[config.mk]
export PLATFORM = asap7
export DESIGN_NAME = snax_gemm_tile_sequencer
export DESIGN_NICKNAME = d
export VERILOG_FILES = /design/src/rtl/snax_gemm_tile_sequencer.sv
export SDC_FILE = /design/constraint.sdc
export NUM_CORES = 1
export LEC_CHECK = 0
export BUFFER_PORTS_ARGS = -buffer_cell BUFx2_ASAP7_75t_R
export CAP_MARGIN = 10
export CORE_MARGIN = 1.5
export CORE_UTILIZATION = 40
export CORNER = BC
export DETAILED_ROUTE_END_ITERATION = 8
export PLACE_DENSITY = 0.7
export SYNTH_ARGS = -nofsm -noshare
export SYNTH_HDL_FRONTEND = slang
export SYNTH_SLANG_ARGS = --single-unit
[constraint.sdc]
# times in ps, capacitances in fF
create_clock -name clk_i -period 285 [get_ports clk_i]
set_clock_uncertainty 15 [all_clocks]
set_input_delay 28.5 -clock clk_i [delete_from_list [all_inputs] [get_ports clk_i]]
set_output_delay 28.5 -clock clk_i [all_outputs]
set_load 2 [all_outputs]
[src/rtl/snax_gemm_tile_sequencer.sv]
// -----------------------------------------------------------------------------
// snax_gemm_tile_sequencer
//
// Walks the fixed-size GEMM tile engine across a tiled M x N x K matrix
// multiply. A single job (three base addresses plus three tile counts) is
// accepted from the CSR front-end. The sequencer then issues one command per
// tile, in loop order m (outer), n (middle), k (inner), and waits for the
// engine's per-tile done pulse. After the last tile it raises a one-cycle
// job-done pulse.
//
// Handshakes:
//   cfg  : a job is accepted on any cycle where cfg_valid_i && cfg_ready_o.
//          cfg_ready_o is high only in IDLE; nothing is queued while busy.
//   gemm : a tile command transfers on any cycle where gemm_start_o &&
//          gemm_ready_i. While gemm_start_o is high and gemm_ready_i is low,
//          the addresses and the accumulate flag hold steady.
//          gemm_done_i is a one-cycle pulse that is only observed while
//          waiting for a tile that has already been handed over.
//
// Tile addresses (modulo 2^AddrWidth; wrap-around is silent):
//   A = base_a + (m*K + k) * TileBytesA
//   B = base_b + (n*K + k) * TileBytesB
//   C = base_c + (m*N + n) * TileBytesC
// These are produced by incremental pointer registers, so the address path
// contains adders only and no multipliers.
//
// Ports:
//   clk_i, rst_ni            clock, asynchronous active-low reset
//   cfg_valid_i/cfg_ready_o  job handshake
//   cfg_base_{a,b,c}_i       operand base addresses
//   cfg_{m,n,k}_i            tile counts (a count of zero ends the job at once)
//   abort_i                  synchronous abort; no effect in IDLE
//   gemm_start_o/ready_i     tile command handshake
//   gemm_addr_{a,b,c}_o      tile addresses
//   gemm_accumulate_o        add into existing C (k != 0)
//   gemm_done_i              engine finished the current tile
//   busy_o, done_o           job in progress / job-complete pulse
//   perf_cycles_o            busy-cycle counter
//
// Optional feature macro: SNAX_GEMM_SEQ_PERF_EN
//   defined   -> perf_cycles_o counts busy cycles of the most recent job
//                (saturating at 0xFFFFFFFF, cleared when a job is accepted)
//   undefined -> perf_cycles_o is tied to zero and no counter flops exist
// -----------------------------------------------------------------------------
module snax_gemm_tile_sequencer #(
  parameter int unsigned AddrWidth  = 17,
  parameter int unsigned CntWidth   = 8,
  parameter int unsigned TileBytesA = 64,
  parameter int unsigned TileBytesB = 64,
  parameter int unsigned TileBytesC = 256
) (
  input  logic                 clk_i,
  input  logic                 rst_ni,
  input  logic                 cfg_valid_i,
  output logic                 cfg_ready_o,
  input  logic [AddrWidth-1:0] cfg_base_a_i,
  input  logic [AddrWidth-1:0] cfg_base_b_i,
  input  logic [AddrWidth-1:0] cfg_base_c_i,
  input  logic [CntWidth-1:0]  cfg_m_i,
  input  logic [CntWidth-1:0]  cfg_n_i,
  input  logic [CntWidth-1:0]  cfg_k_i,
  input  logic                 abort_i,
  output logic                 gemm_start_o,
  input  logic                 gemm_ready_i,
  output logic [AddrWidth-1:0] gemm_addr_a_o,
  output logic [AddrWidth-1:0] gemm_addr_b_o,
  output logic [AddrWidth-1:0] gemm_addr_c_o,
  output logic                 gemm_accumulate_o,
  input  logic                 gemm_done_i,
  output logic                 busy_o,
  output logic                 done_o,
  output logic [31:0]          perf_cycles_o
);

  localparam logic [AddrWidth-1:0] StepA = AddrWidth'(TileBytesA);
  localparam logic [AddrWidth-1:0] StepB = AddrWidth'(TileBytesB);
  localparam logic [AddrWidth-1:0] StepC = AddrWidth'(TileBytesC);
  localparam logic [CntWidth-1:0]  CntOne = CntWidth'(1);

  typedef enum logic [1:0] {
    IDLE  = 2'd0,
    ISSUE = 2'd1,
    WAIT  = 2'd2,
    DONE  = 2'd3
  } state_e;

  state_e state_q, state_d;

  // Loop counters and their terminal values (count - 1, latched at accept).
  logic [CntWidth-1:0] m_q, n_q, k_q;
  logic [CntWidth-1:0] m_last_q, n_last_q, k_last_q;

  // Address pointers. row_a_q remembers the A address of (m, n=any, k=0) so
  // A can rewind when n advances; base_b_q lets B rewind when m advances.
  logic [AddrWidth-1:0] ptr_a_q, ptr_b_q, ptr_c_q;
  logic [AddrWidth-1:0] row_a_q, base_b_q;

  logic accept, zero_size, handshake, tile_done, abort_act;
  logic k_wrap, n_wrap, m_wrap, last_tile;

  assign accept    = (state_q == IDLE) && cfg_valid_i;
  assign zero_size = (cfg_m_i == '0) || (cfg_n_i == '0) || (cfg_k_i == '0);
  assign handshake = (state_q == ISSUE) && gemm_ready_i;
  assign tile_done = (state_q == WAIT) && gemm_done_i;
  assign abort_act = abort_i && (state_q != IDLE);

  assign k_wrap    = (k_q == k_last_q);
  assign n_wrap    = (n_q == n_last_q);
  assign m_wrap    = (m_q == m_last_q);
  assign last_tile = k_wrap && n_wrap && m_wrap;

  // ---------------------------------------------------------------------------
  // FSM
  // ---------------------------------------------------------------------------
  always_ff @(posedge clk_i or negedge rst_ni) begin
    if (!rst_ni) begin
      state_q <= IDLE;
    end else begin
      state_q <= state_d;
    end
  end

  always_comb begin
    state_d = state_q;
    unique case (state_q)
      IDLE:    if (accept)    state_d = zero_size ? DONE : ISSUE;
      ISSUE:   if (handshake) state_d = WAIT;
      WAIT:    if (tile_done) state_d = last_tile ? DONE : ISSUE;
      DONE:                   state_d = IDLE;
      default:                state_d = IDLE;
    endcase
    // Abort wins over both the command handshake and a tile-done pulse.
    if (abort_act) state_d = IDLE;
  end

  // ---------------------------------------------------------------------------
  // Loop counters and address pointers
  // ---------------------------------------------------------------------------
  always_ff @(posedge clk_i or negedge rst_ni) begin
    if (!rst_ni) begin
      m_q      <= '0;
      n_q      <= '0;
      k_q      <= '0;
      m_last_q <= '0;
      n_last_q <= '0;
      k_last_q <= '0;
      ptr_a_q  <= '0;
      ptr_b_q  <= '0;
      ptr_c_q  <= '0;
      row_a_q  <= '0;
      base_b_q <= '0;
    end else if (accept) begin
      // With a zero count these terminal values underflow, but no tile is
      // issued in that case so they are never compared.
      m_last_q <= cfg_m_i - CntOne;
      n_last_q <= cfg_n_i - CntOne;
      k_last_q <= cfg_k_i - CntOne;
      m_q      <= '0;
      n_q      <= '0;
      k_q      <= '0;
      ptr_a_q  <= cfg_base_a_i;
      row_a_q  <= cfg_base_a_i;
      ptr_b_q  <= cfg_base_b_i;
      base_b_q <= cfg_base_b_i;
      ptr_c_q  <= cfg_base_c_i;
    end else if (abort_act || (tile_done && last_tile)) begin
      m_q <= '0;
      n_q <= '0;
      k_q <= '0;
    end else if (tile_done) begin
      if (!k_wrap) begin
        // Next k: A and B both step one tile, C stays on the same output tile.
        k_q     <= k_q + CntOne;
        ptr_a_q <= ptr_a_q + StepA;
        ptr_b_q <= ptr_b_q + StepB;
      end else if (!n_wrap) begin
        // Next n: A rewinds to the start of row m, B continues linearly
        // because (n+1)*K + 0 == n*K + (K-1) + 1.
        k_q     <= '0;
        n_q     <= n_q + CntOne;
        ptr_a_q <= row_a_q;
        ptr_b_q <= ptr_b_q + StepB;
        ptr_c_q <= ptr_c_q + StepC;
      end else begin
        // Next m: A continues linearly into row m+1, B rewinds to its base,
        // C continues linearly because (m+1)*N + 0 == m*N + (N-1) + 1.
        k_q     <= '0;
        n_q     <= '0;
        m_q     <= m_q + CntOne;
        ptr_a_q <= ptr_a_q + StepA;
        row_a_q <= ptr_a_q + StepA;
        ptr_b_q <= base_b_q;
        ptr_c_q <= ptr_c_q + StepC;
      end
    end
  end

  // ---------------------------------------------------------------------------
  // Outputs
  // ---------------------------------------------------------------------------
  assign cfg_ready_o       = (state_q == IDLE);
  assign gemm_start_o      = (state_q == ISSUE);
  assign busy_o            = (state_q == ISSUE) || (state_q == WAIT);
  // An abort arriving in DONE suppresses the completion pulse.
  assign done_o            = (state_q == DONE) && !abort_i;
  assign gemm_addr_a_o     = ptr_a_q;
  assign gemm_addr_b_o     = ptr_b_q;
  assign gemm_addr_c_o     = ptr_c_q;
  assign gemm_accumulate_o = (k_q != '0);

`ifdef SNAX_GEMM_SEQ_PERF_EN
  logic [31:0] perf_q;

  always_ff @(posedge clk_i or negedge rst_ni) begin
    if (!rst_ni) begin
      perf_q <= '0;
    end else if (accept) begin
      perf_q <= '0;
    end else if (busy_o && (perf_q != 32'hFFFF_FFFF)) begin
      perf_q <= perf_q + 32'd1;
    end
  end

  assign perf_cycles_o = perf_q;
`else
  assign perf_cycles_o = 32'd0;
`endif

endmodule
==> reports/results.env, run 1 <==
SLEW_VIOLATIONS=0
SYNTH_SEQ_CELLS=135
WORST_PATH_ARRIVAL_TIME_PS=314
CTS_TREE='done'
SYNTH.LIB_CELLS_USED.DISTINCT=38
CRITICAL_PATH_REQUIRED_PS=318
FINALPOWER_mW=4.55
FIN_CRIT_SH_PCT=98.6
VIOLATIONS='negative hold slack'
GRT_USE_TOTAL_PCT=8.57
TIGHTEST_SLEW_PS=239
AVGVIACOUNTPERCELL=6.95
ROUTE.M4.WL_UM=335
INSTANCES_NO_FILL=1534
NETLIST_AREA_UM2=125
POWERDENSITY_mW_PER_MM2=27400
GRT_PASS1_WL_UM=4850
CTS.REPORTEDPATHS.CLKPINSLEW_PS=13
MAX_SLEW_MARGIN_PCT=25.3
POST-PLACE-CELLS=1266
ANTENNA_CELLS=0
CTSROOTBUFFERMASTER='BUFx4'
YOSYS_MOST_USED_DFF='DFFASRHQNx1'
NETS=1472
FINAL.SETUP.TNS_PS=0
CORE-AREA_UM2=310
CRITPATHKIND='reg -> reg'
MAX-VDD-IR-DROP_mV=8.34
CTS-HTREE-LEVELS=4
SYN2LAYOUT_AREA_GROWTH_PCT=32.7
NUM_IO_PINS=169
TIMING.RR.START='n_last_q[2]$_DFFE_PN0P_'
POSTSYNTHAREAPERCELL_UM2=0.143
DETAIL_ROUTE.WIRELENGTH.M2_UM=1120
WORSTSETUPENDPOINTTYPE='flip-flop'
FILLCELLCOUNT=1612
LEAKAGEPOWER_nW=86.6
PLACE.DETAILED.HPWL_UM=2190
REMAINING_DRC_ERRORS=0
DRIVE_ABOVE_1_SHARE_PCT=45.3
YS.WARNINGS.COUNT=1
WORST_HOLD_PATH_TYPE='in -> async'
CRITICAL_PATH.STARTPOINT_TYPE='flip-flop'
CLOCK_TREE.BUFFER_DEPTH=2
FMAX_MHz=3560
DRT_WL_TOTAL_UM=3110
FP.DIEH_UM=20.7
ROWS=65
TIMING.FINAL.HOLD_VIOLATIONS=1
ROUTE.DETAILED.WL_PER_INST_UM=2.03
INSERTION_DELAY_PS=63
INITIALDRTVIOLATIONCOUNT=275
SETUP_VIOL_COUNT_FINAL=0
FINAL_ANT_VIOL_NETS=0
TIMING.CRITICAL_PATH.FANOUT_MAX=15
FLOORPLAN.INITIALDENSITY_PCT=40.5
RUN_STATUS='finished, violations left'
GRT_OVERFLOW_TOTAL=0
PORT_BUFFERS=136
VIA_COUNT=10700
FIN_WORST_HOLD_SLACK_PS=-1.11
MAX_CAPACITANCE_VIOLATION_COUNT=0
DR_WL_M3_UM=1520
GRT_SETUP_UNREPAIRED='no'
SYNTH-ASYNC-RESET-RATIO_PCT=100
YOSYSSEQAREASHARE_PCT=40.8
POSTSYNTHCELLCOUNT=875
NUMCTSBUFFERS=17
PLACE.GP.CONGESTION=0.575
CTS_NUM_SINKS=135
POST-ROUTE-MIN-PERIOD_PS=281
DIE_X_UM=20.7
VIA_COUNT_OF_THE_FIRST_GLOBAL_ROUTING_PASS=9776
DRT_FIRST_PASS_ITERS=4
DESIGN.DIE.AREA_UM2=429
BEGINNING_OF_THE_CRITICAL_PATH='n_last_q[2]$_DFFE_PN0P_'
GRT_START_MAX_NET_PINS=83
==> cells in the mapped netlist (all sizes together) (3+ instances only) <==
library cell	n	area share, %
OAI22	24	2.8
OAI21	20	1.9
DFFASRHQN	135	41
NOR2	37	2.6
INV	84	2.9
AO221	15	1.7
OA211	30	2.8
AO32	8	0.74
OA21	41	3.3
XNOR2	37	4.8
OR2	12	0.84
AO21	60	4.2
AO22	5	0.52
AO31	9	1.7
AND5	12	1.1
AOI21	33	3.1
BUF	87	5.4
OR3	38	2.7
NAND2	42	3.2
AOI22	14	1.6
OR5	3	0.28
AND4	10	0.84
OR4	18	1.5
XOR2	19	2.4
AND2	25	1.7
AOI211	7	0.98
OA22	3	0.35
AND3	44	3.1
==> report_power, final <==
part / leakage (nW) / switching (mW) / internal (mW)
Combinational: 66.7 / 1.14 / 1.26
Sequential: 15.6 / 0.296 / 1.15
Clock: 4.35 / 0.309 / 0.404
==> logic make-up after synthesis <==
logic type	after synthesis	synth area share, %
simple gates	241	17.7
buf+inv	171	8.32
other cells	2	0.0698
xor+xnor	56	7.20
flops	135	40.8
compound gates	270	25.9
==> sequential cells by signal, indices dropped and copies added, names as in the netlist <==
name and flops:
base_b_q 17, gemm_addr_c_o 17, state_q 2, n_last_q 8, n_q 8, row_a_q 17
gemm_addr_a_o 17, k_q 8, m_last_q 8, gemm_addr_b_o 17, k_last_q 8, m_q 8
==> final timing paths <==
kind	to	slack (ps)	cells after the start
max reg2reg	state_q[1]$_DFFE_PN0P_	4	8
max	state_q[1]$_DFFE_PN0P_	4	8
min reg2reg	base_b_q[7]$_DFFE_PN0P_	23	1
min	row_a_q[2]$_DFFE_PN0P_	-1	5
min in group clk_i	m_last_q[4]$_DFFE_PN0P_	2	5
max in group asynchronous	gemm_addr_c_o[1]$_DFFE_PN0P_	180	5
==> through the flow <==
step           utilization [%]  cell area, µm²  setup slack (ps)
4_1_cts                   53.5             166             0.413
5_1_grt                   53.7             166              1.90
3_3_place_gp              46.5             144              7.44
3_5_place_dp              46.5             144              5.44
6_report                  53.7             166              3.85
2_1_floorplan                -             133              23.5
==> metal layers <==
layer	vias to the layer above	GRT usage, %
M4	146	2.14
M7	-	0
M1	3917	-
M2	5819	19.9
M3	770	17.3
M6	0	0
M5	2	2.50
==> placed cells by master, fill, tap and decap left out, drive strengths merged, types with 37 or more instances in the layout <==
cell / n
AO21: 60
AND3: 44
NOR2: 37
OR3: 38
TIEHI: 135
OA21: 41
NAND2: 43
DFFASRHQN: 135
INV: 94
XNOR2: 37
BUF: 440
==> area by class of cell <==
type | instances | area [µm²] | share of cell area (%)
Timing Repair Buffer | 418 | 31.7 | 19.0
Multi-Input combinational cell | 568 | 63.9 | 38.4
Clock inverter | 10 | 0.860 | 0.517
Sequential cell | 135 | 51.2 | 30.8
Clock buffer | 22 | 3.99 | 2.40
Inverter | 84 | 3.69 | 2.22
Tap cell | 130 | 3.79 | 2.28
Tie cell | 167 | 7.30 | 4.39
==> worst max-delay path, cell delays in order (launching register included) <==
cell and delay [ps]:
DFFASRHQNx1 52, XNOR2x2 25, AND4x1 29, BUFx3 24, AND2x2 34, AND3x1 32, OA211x2 23, OA21x2 15
BUFx2 12
==> repair_timing <==
action,4_1_cts,5_1_grt
resized for setup,0,3
setup endpoints to repair,0,19
endpoints found under the hold margin,245,1
hold buffers,229,1
setup buffers,0,5
(Power assumes the default switching activity.)
==> run 2, diff against run 1 <==
--- a/config.mk
+++ b/config.mk
@@ -12,6 +12,7 @@
 export CORNER = BC
 export DETAILED_ROUTE_END_ITERATION = 8
 export PLACE_DENSITY = 0.7
+export RECOVER_POWER = 25
 export SYNTH_ARGS = -nofsm -noshare
 export SYNTH_HDL_FRONTEND = slang
 export SYNTH_SLANG_ARGS = --single-unit
==> reports/results.env, run 2 (synthesis gave the netlist of run 1 again) <==
ROUTE.DETAILED.WL_PER_INST_UM=2.03
DIE_X_UM=20.7
CRITICAL_PATH.STARTPOINT_TYPE='flip-flop'
FMAX_MHz=3560
FINAL_ANT_VIOL_NETS=0
INITIALDRTVIOLATIONCOUNT=294
LAYOUT_SETUP_WS_PS=4.04
POST-PLACE-WS_PS=5.44
SETUP_VIOL_COUNT_FINAL=0
VIA_COUNT_OF_THE_FIRST_GLOBAL_ROUTING_PASS=9776
VIOLATIONS='max-slew violations'
NETS=1472
GRT_PASS1_WL_UM=4850
TIMING.CRITICAL_PATH.FANOUT_MAX=15
INSERTION_DELAY_PS=63
GRT_START_MAX_NET_PINS=83
FLOORPLAN.INITIALDENSITY_PCT=40.5
CTS-HTREE-LEVELS=4
SYN2LAYOUT_AREA_GROWTH_PCT=32.6
REMAINING_DRC_ERRORS=0
WORST_HOLD_PATH_TYPE='in -> reg'
TIGHTEST_SLEW_PS=367
FINAL.SETUP.TNS_PS=0
GRT_SETUP_UNREPAIRED='no'
TIMING.FINAL.HOLD_VIOLATIONS=0
CLOCK_TREE.BUFFER_DEPTH=2
DRIVE_ABOVE_1_SHARE_PCT=45.3
WORST_PATH_ARRIVAL_TIME_PS=314
VIA_COUNT=10700
CTS_NUM_SINKS=135
CTS.REPORTEDPATHS.CLKPINSLEW_PS=13
MAX_SLEW_MARGIN_PCT=-14.8
LEAKAGEPOWER_nW=86.5
WORSTSETUPENDPOINTTYPE='flip-flop'
CTSROOTBUFFERMASTER='BUFx4'
SLEW_VIOLATIONS=49
FP.DIEH_UM=20.7
FILLCELLCOUNT=1615
ROWS=65
FIN_CRIT_SH_PCT=98.6
ANTENNA_CELLS=0
GRT_OVERFLOW_TOTAL=0
LAYOUT_COMMONEST_CELL='BUFx2'
POWERDENSITY_mW_PER_MM2=27400
AVGVIACOUNTPERCELL=6.95
GRT_USE_TOTAL_PCT=8.57
PLACE.GP.CONGESTION=0.575
PORT_BUFFERS=136
FIN_WORST_HOLD_SLACK_PS=1.43
POST-ROUTE-MIN-PERIOD_PS=281
CORE-AREA_UM2=310
NUMCTSBUFFERS=17
PLACE.DETAILED.HPWL_UM=2190
DESIGN.DIE.AREA_UM2=429
DRT_FIRST_PASS_ITERS=4
MAX_CAPACITANCE_VIOLATION_COUNT=0
CRITPATHKIND='reg -> reg'
CRITICAL_PATH_REQUIRED_PS=318
CTS_TREE='done'
DRT_WL_TOTAL_UM=3110
MAX-VDD-IR-DROP_mV=8.35
LAYOUT_COMMON_CELLS='371 x BUFx2, 135 x DFFASRHQNx1, 135 x TIEHIx1, 83 x INVx1, 60 x AO21x1'
NUM_IO_PINS=169
RUN_STATUS='finished, violations left'
run 2: final timing paths:
kind,to,slack (ps),start,cells past startpoint
max in group asynchronous,gemm_addr_c_o[1]$_DFFE_PN0P_,121,rst_ni,5
min reg2reg,base_b_q[7]$_DFFE_PN0P_,23,base_b_q[7]$_DFFE_PN0P_,1
max,state_q[1]$_DFFE_PN0P_,4,n_last_q[2]$_DFFE_PN0P_,8
min in group asynchronous,gemm_addr_c_o[15]$_DFFE_PN0P_,19,rst_ni,5
max reg2reg,state_q[1]$_DFFE_PN0P_,4,n_last_q[2]$_DFFE_PN0P_,8
min,row_a_q[16]$_DFFE_PN0P_,1,cfg_base_a_i[16],6
run 2: per-layer routing:
metal	global-route usage (%)	vias up	routed length (µm)
M7	0	-	0
M2	19.9	5795	1120
M1	-	3917	-
M4	2.14	141	335
M5	2.50	2	127
M6	0	0	0
M3	17.3	804	1520
run 2: stage by stage:
stage | power [mW] | utilization (%) | instance area [µm²] | std cells
after floorplan | 3.20 | - | 133 | 1040
after global placement | 3.64 | 46.5 | 144 | 1266
after detailed placement | 3.65 | 46.5 | 144 | 1266
after CTS | 4.53 | 53.5 | 166 | 1527
after global routing | 4.70 | 53.6 | 166 | 1534
final | 4.55 | 53.6 | 166 | 1534
run 2: where the power goes:
| group | internal [mW] | switching (mW) |
|---|---|---|
| combinational | 1.25 | 1.14 |
| sequential | 1.15 | 0.297 |
| clock | 0.404 | 0.309 |
| total | 2.81 | 1.75 |
run 2: worst max-delay path, cell delays in order, from the launching register on:
cell and delay (ps):
DFFASRHQNx1 52, XNOR2x2 25, AND4x1 29, BUFx3 24, AND2x2 34, AND3x1 32, OA211x2 23, OA21x2 15
BUFx2 12
run 2: final cells by class:
type	instances	area (µm²)	share of cell area, %
tap	130	3.79	2.28
tie	167	7.30	4.39
timing repair buffer	418	31.6	19.0
sequential	135	51.2	30.8
multi-input combinational	568	63.9	38.4
clock inverter	10	0.860	0.517
inverter	84	3.69	2.22
clock buffer	22	3.99	2.40
run 2: repair_timing:
item                       in CTS  in global routing
hold buffers                  229                  1
hold endpoints to repair      245                  1
setup endpoints to repair       0                 19
gates resized for setup         0                  3
setup buffers                   0                  5
==> run 3, diff against run 2 <==
==> constraint.sdc (replaced) <==
# times in ps, capacitances in fF
create_clock -name clk_i -period 310 [get_ports clk_i]
set_clock_uncertainty 15 [all_clocks]
set_input_delay 31 -clock clk_i [delete_from_list [all_inputs] [get_ports clk_i]]
set_output_delay 31 -clock clk_i [all_outputs]
set_load 2 [all_outputs]
==> reports/results.env, run 3 (synthesis gave the netlist of run 1 again) <==
FINALCOREUTILIZATION_PCT=53.0
DRT_WL_TOTAL_UM=3130
FIN_CRIT_SH_PCT=96.9
WHS_ENDPOINT='gemm_addr_c_o[13]$_DFFE_PN0P_'
DRIVE_ABOVE_1_SHARE_PCT=44.0
TIMING.FINAL.HOLD_VIOLATIONS=0
ROWS=65
GRT_PASS1_WL_UM=4910
PLACE.GP.CONGESTION=0.561
LAYOUT_COMMON_CELLS='357 x BUFx2, 135 x DFFASRHQNx1, 135 x TIEHIx1, 83 x INVx1, 60 x AO21x1'
WORST_PATH_ARRIVAL_TIME_PS=334
SETUP_VIOL_COUNT_FINAL=0
GRT_OVERFLOW_TOTAL=0
CORE-AREA_UM2=310
POWERDENSITY_mW_PER_MM2=25500
PLACE.DETAILED.HPWL_UM=2200
FP.DIEH_UM=20.7
MIN_PATH_CELLS=6
ANTENNA_CELLS=0
MAX-VDD-IR-DROP_mV=7.72
FINAL_ANT_VIOL_NETS=0
NUM_IO_PINS=169
TIMING.RR.START='k_q[1]$_DFFE_PN0P_'
GRT_START_MAX_NET_PINS=48
MAX_SLEW_MARGIN_PCT=49.6
ROUTE.DETAILED.WL_PER_INST_UM=2.08
CRITICAL_PATH.STARTPOINT_TYPE='flip-flop'
POST_CTS_RESIZED=0
VIA_COUNT_OF_THE_FIRST_GLOBAL_ROUTING_PASS=9716
DIE_X_UM=20.7
PORT_BUFFERS=136
RUN_STATUS='complete, no violations'
INSERTION_DELAY_PS=65
CTS-HTREE-LEVELS=4
FINAL.SETUP.TNS_PS=0
NUMCTSBUFFERS=17
TIMING.CRITICAL_PATH.FANOUT_MAX=15
CTSROOTBUFFERMASTER='BUFx4'
MAX_CAPACITANCE_VIOLATION_COUNT=0
CLOCK_TREE.BUFFER_DEPTH=2
REMAINING_DRC_ERRORS=0
CRITICAL_PATH_REQUIRED_PS=343
LEAKAGEPOWER_nW=84.3
MIN_FROM='cfg_base_c_i[13]'
R2R_END='gemm_addr_a_o[9]$_DFFE_PN0P_'
FLOORPLAN.INITIALDENSITY_PCT=40.5
CTS_NUM_SINKS=135
FMAX_MHz=3330
RRSETUPSLACK_PS=9
R2R_CELLS=8
WORST_HOLD_PATH_TYPE='in -> reg'
TIGHTEST_SLEW_PS=161
GRT_USE_TOTAL_PCT=8.75
GRT_SETUP_UNREPAIRED='no'
AVGVIACOUNTPERCELL=6.97
SYN2LAYOUT_AREA_GROWTH_PCT=30.9
CRITPATHKIND='reg -> reg'
VIA_COUNT=10500
POST-ROUTE-MIN-PERIOD_PS=301
DRT_FIRST_PASS_ITERS=4
DESIGN.DIE.AREA_UM2=429
CTS_TREE='done'
CTS.REPORTEDPATHS.CLKPINSLEW_PS=12
LAYOUT_COMMONEST_CELL='BUFx2'
SLEW_VIOLATIONS=0
NETS=1443
WORSTSETUPENDPOINTTYPE='flip-flop'
INITIALDRTVIOLATIONCOUNT=264
POSTCTSSETUPREPAIRBUFS=0
FILLCELLCOUNT=1602
## run 3: cell types whose count changed in the layout (fill, tap and decap cells not counted), sizes merged
| cell | change |
|---|---|
| BUF | -27 |
| INV | -2 |
| NAND2 | -1 |
## run 3: how the worst max path moves through the flow
stage / startpoint / end / depth (start not counted)
floorplan: k_q[4]$_DFFE_PN0P_ / gemm_addr_c_o[13]$_DFFE_PN0P_ / 8
global placement: k_q[1]$_DFFE_PN0P_ / gemm_addr_a_o[10]$_DFFE_PN0P_ / 7
detailed placement: k_q[1]$_DFFE_PN0P_ / gemm_addr_a_o[9]$_DFFE_PN0P_ / 7
CTS: state_q[0]$_DFFE_PN0P_ / gemm_addr_a_o[9]$_DFFE_PN0P_ / 8
global route: state_q[0]$_DFFE_PN0P_ / gemm_addr_a_o[9]$_DFFE_PN0P_ / 8
finish: k_q[1]$_DFFE_PN0P_ / gemm_addr_a_o[9]$_DFFE_PN0P_ / 8
## run 3: through the flow
step,instance area [µm²],cells,setup slack (ps),hold WS [ps],power [mW]
finish,164,1504,9.47,0.306,4.19
global route,164,1504,2.74,0.596,4.33
CTS,164,1500,11.4,0.105,4.19
detailed placement,143,1255,27.7,23.2,3.33
global placement,143,1255,30.5,23.2,3.31
floorplan,133,1040,48.5,-0.903,2.95
## run 3: timing repair
action,in CTS,in global routing
hold buffers,214,4
endpoints found under the setup margin,0,0
hold endpoints to repair,152,4
## run 3: worst max-delay path: stages (launching register included)
cell         delay (ps)
DFFASRHQNx1          53
XNOR2x2              26
AND4x2               35
NAND2x2               9
OR5x1                45
BUFx6f               26
NAND2x2              29
AO221x1              27
BUFx2                13
## run 3: layer usage
| layer | GRT usage (%) | routed length (µm) | vias to the layer above |
|---|---|---|---|
| M1 | - | - | 3859 |
| M2 | 19.6 | 1110 | 5752 |
| M3 | 18.3 | 1570 | 736 |
| M4 | 2.11 | 324 | 126 |
| M5 | 2.56 | 133 | 2 |
| M6 | 0 | 0 | 2 |
| M7 | 0 | 0 | - |
## run 3: final cells by class
type | instances | area, µm² | area share, %
inverter | 84 | 3.69 | 2.25
multi-input combinational | 567 | 63.7 | 38.8
tap | 130 | 3.79 | 2.31
sequential | 135 | 51.2 | 31.2
clock buffer | 23 | 4.65 | 2.83
timing repair buffer | 390 | 29.1 | 17.7
tie | 167 | 7.30 | 4.45
clock inverter | 8 | 0.714 | 0.435
## run 3: power by group
part | leakage [nW] | switching (mW) | internal (mW) | total (mW)
registers | 15.6 | 0.302 | 1.05 | 1.35
clock network | 4.96 | 0.287 | 0.436 | 0.722
logic | 63.8 | 1.00 | 1.11 | 2.12
total | 84.3 | 1.59 | 2.60 | 4.19
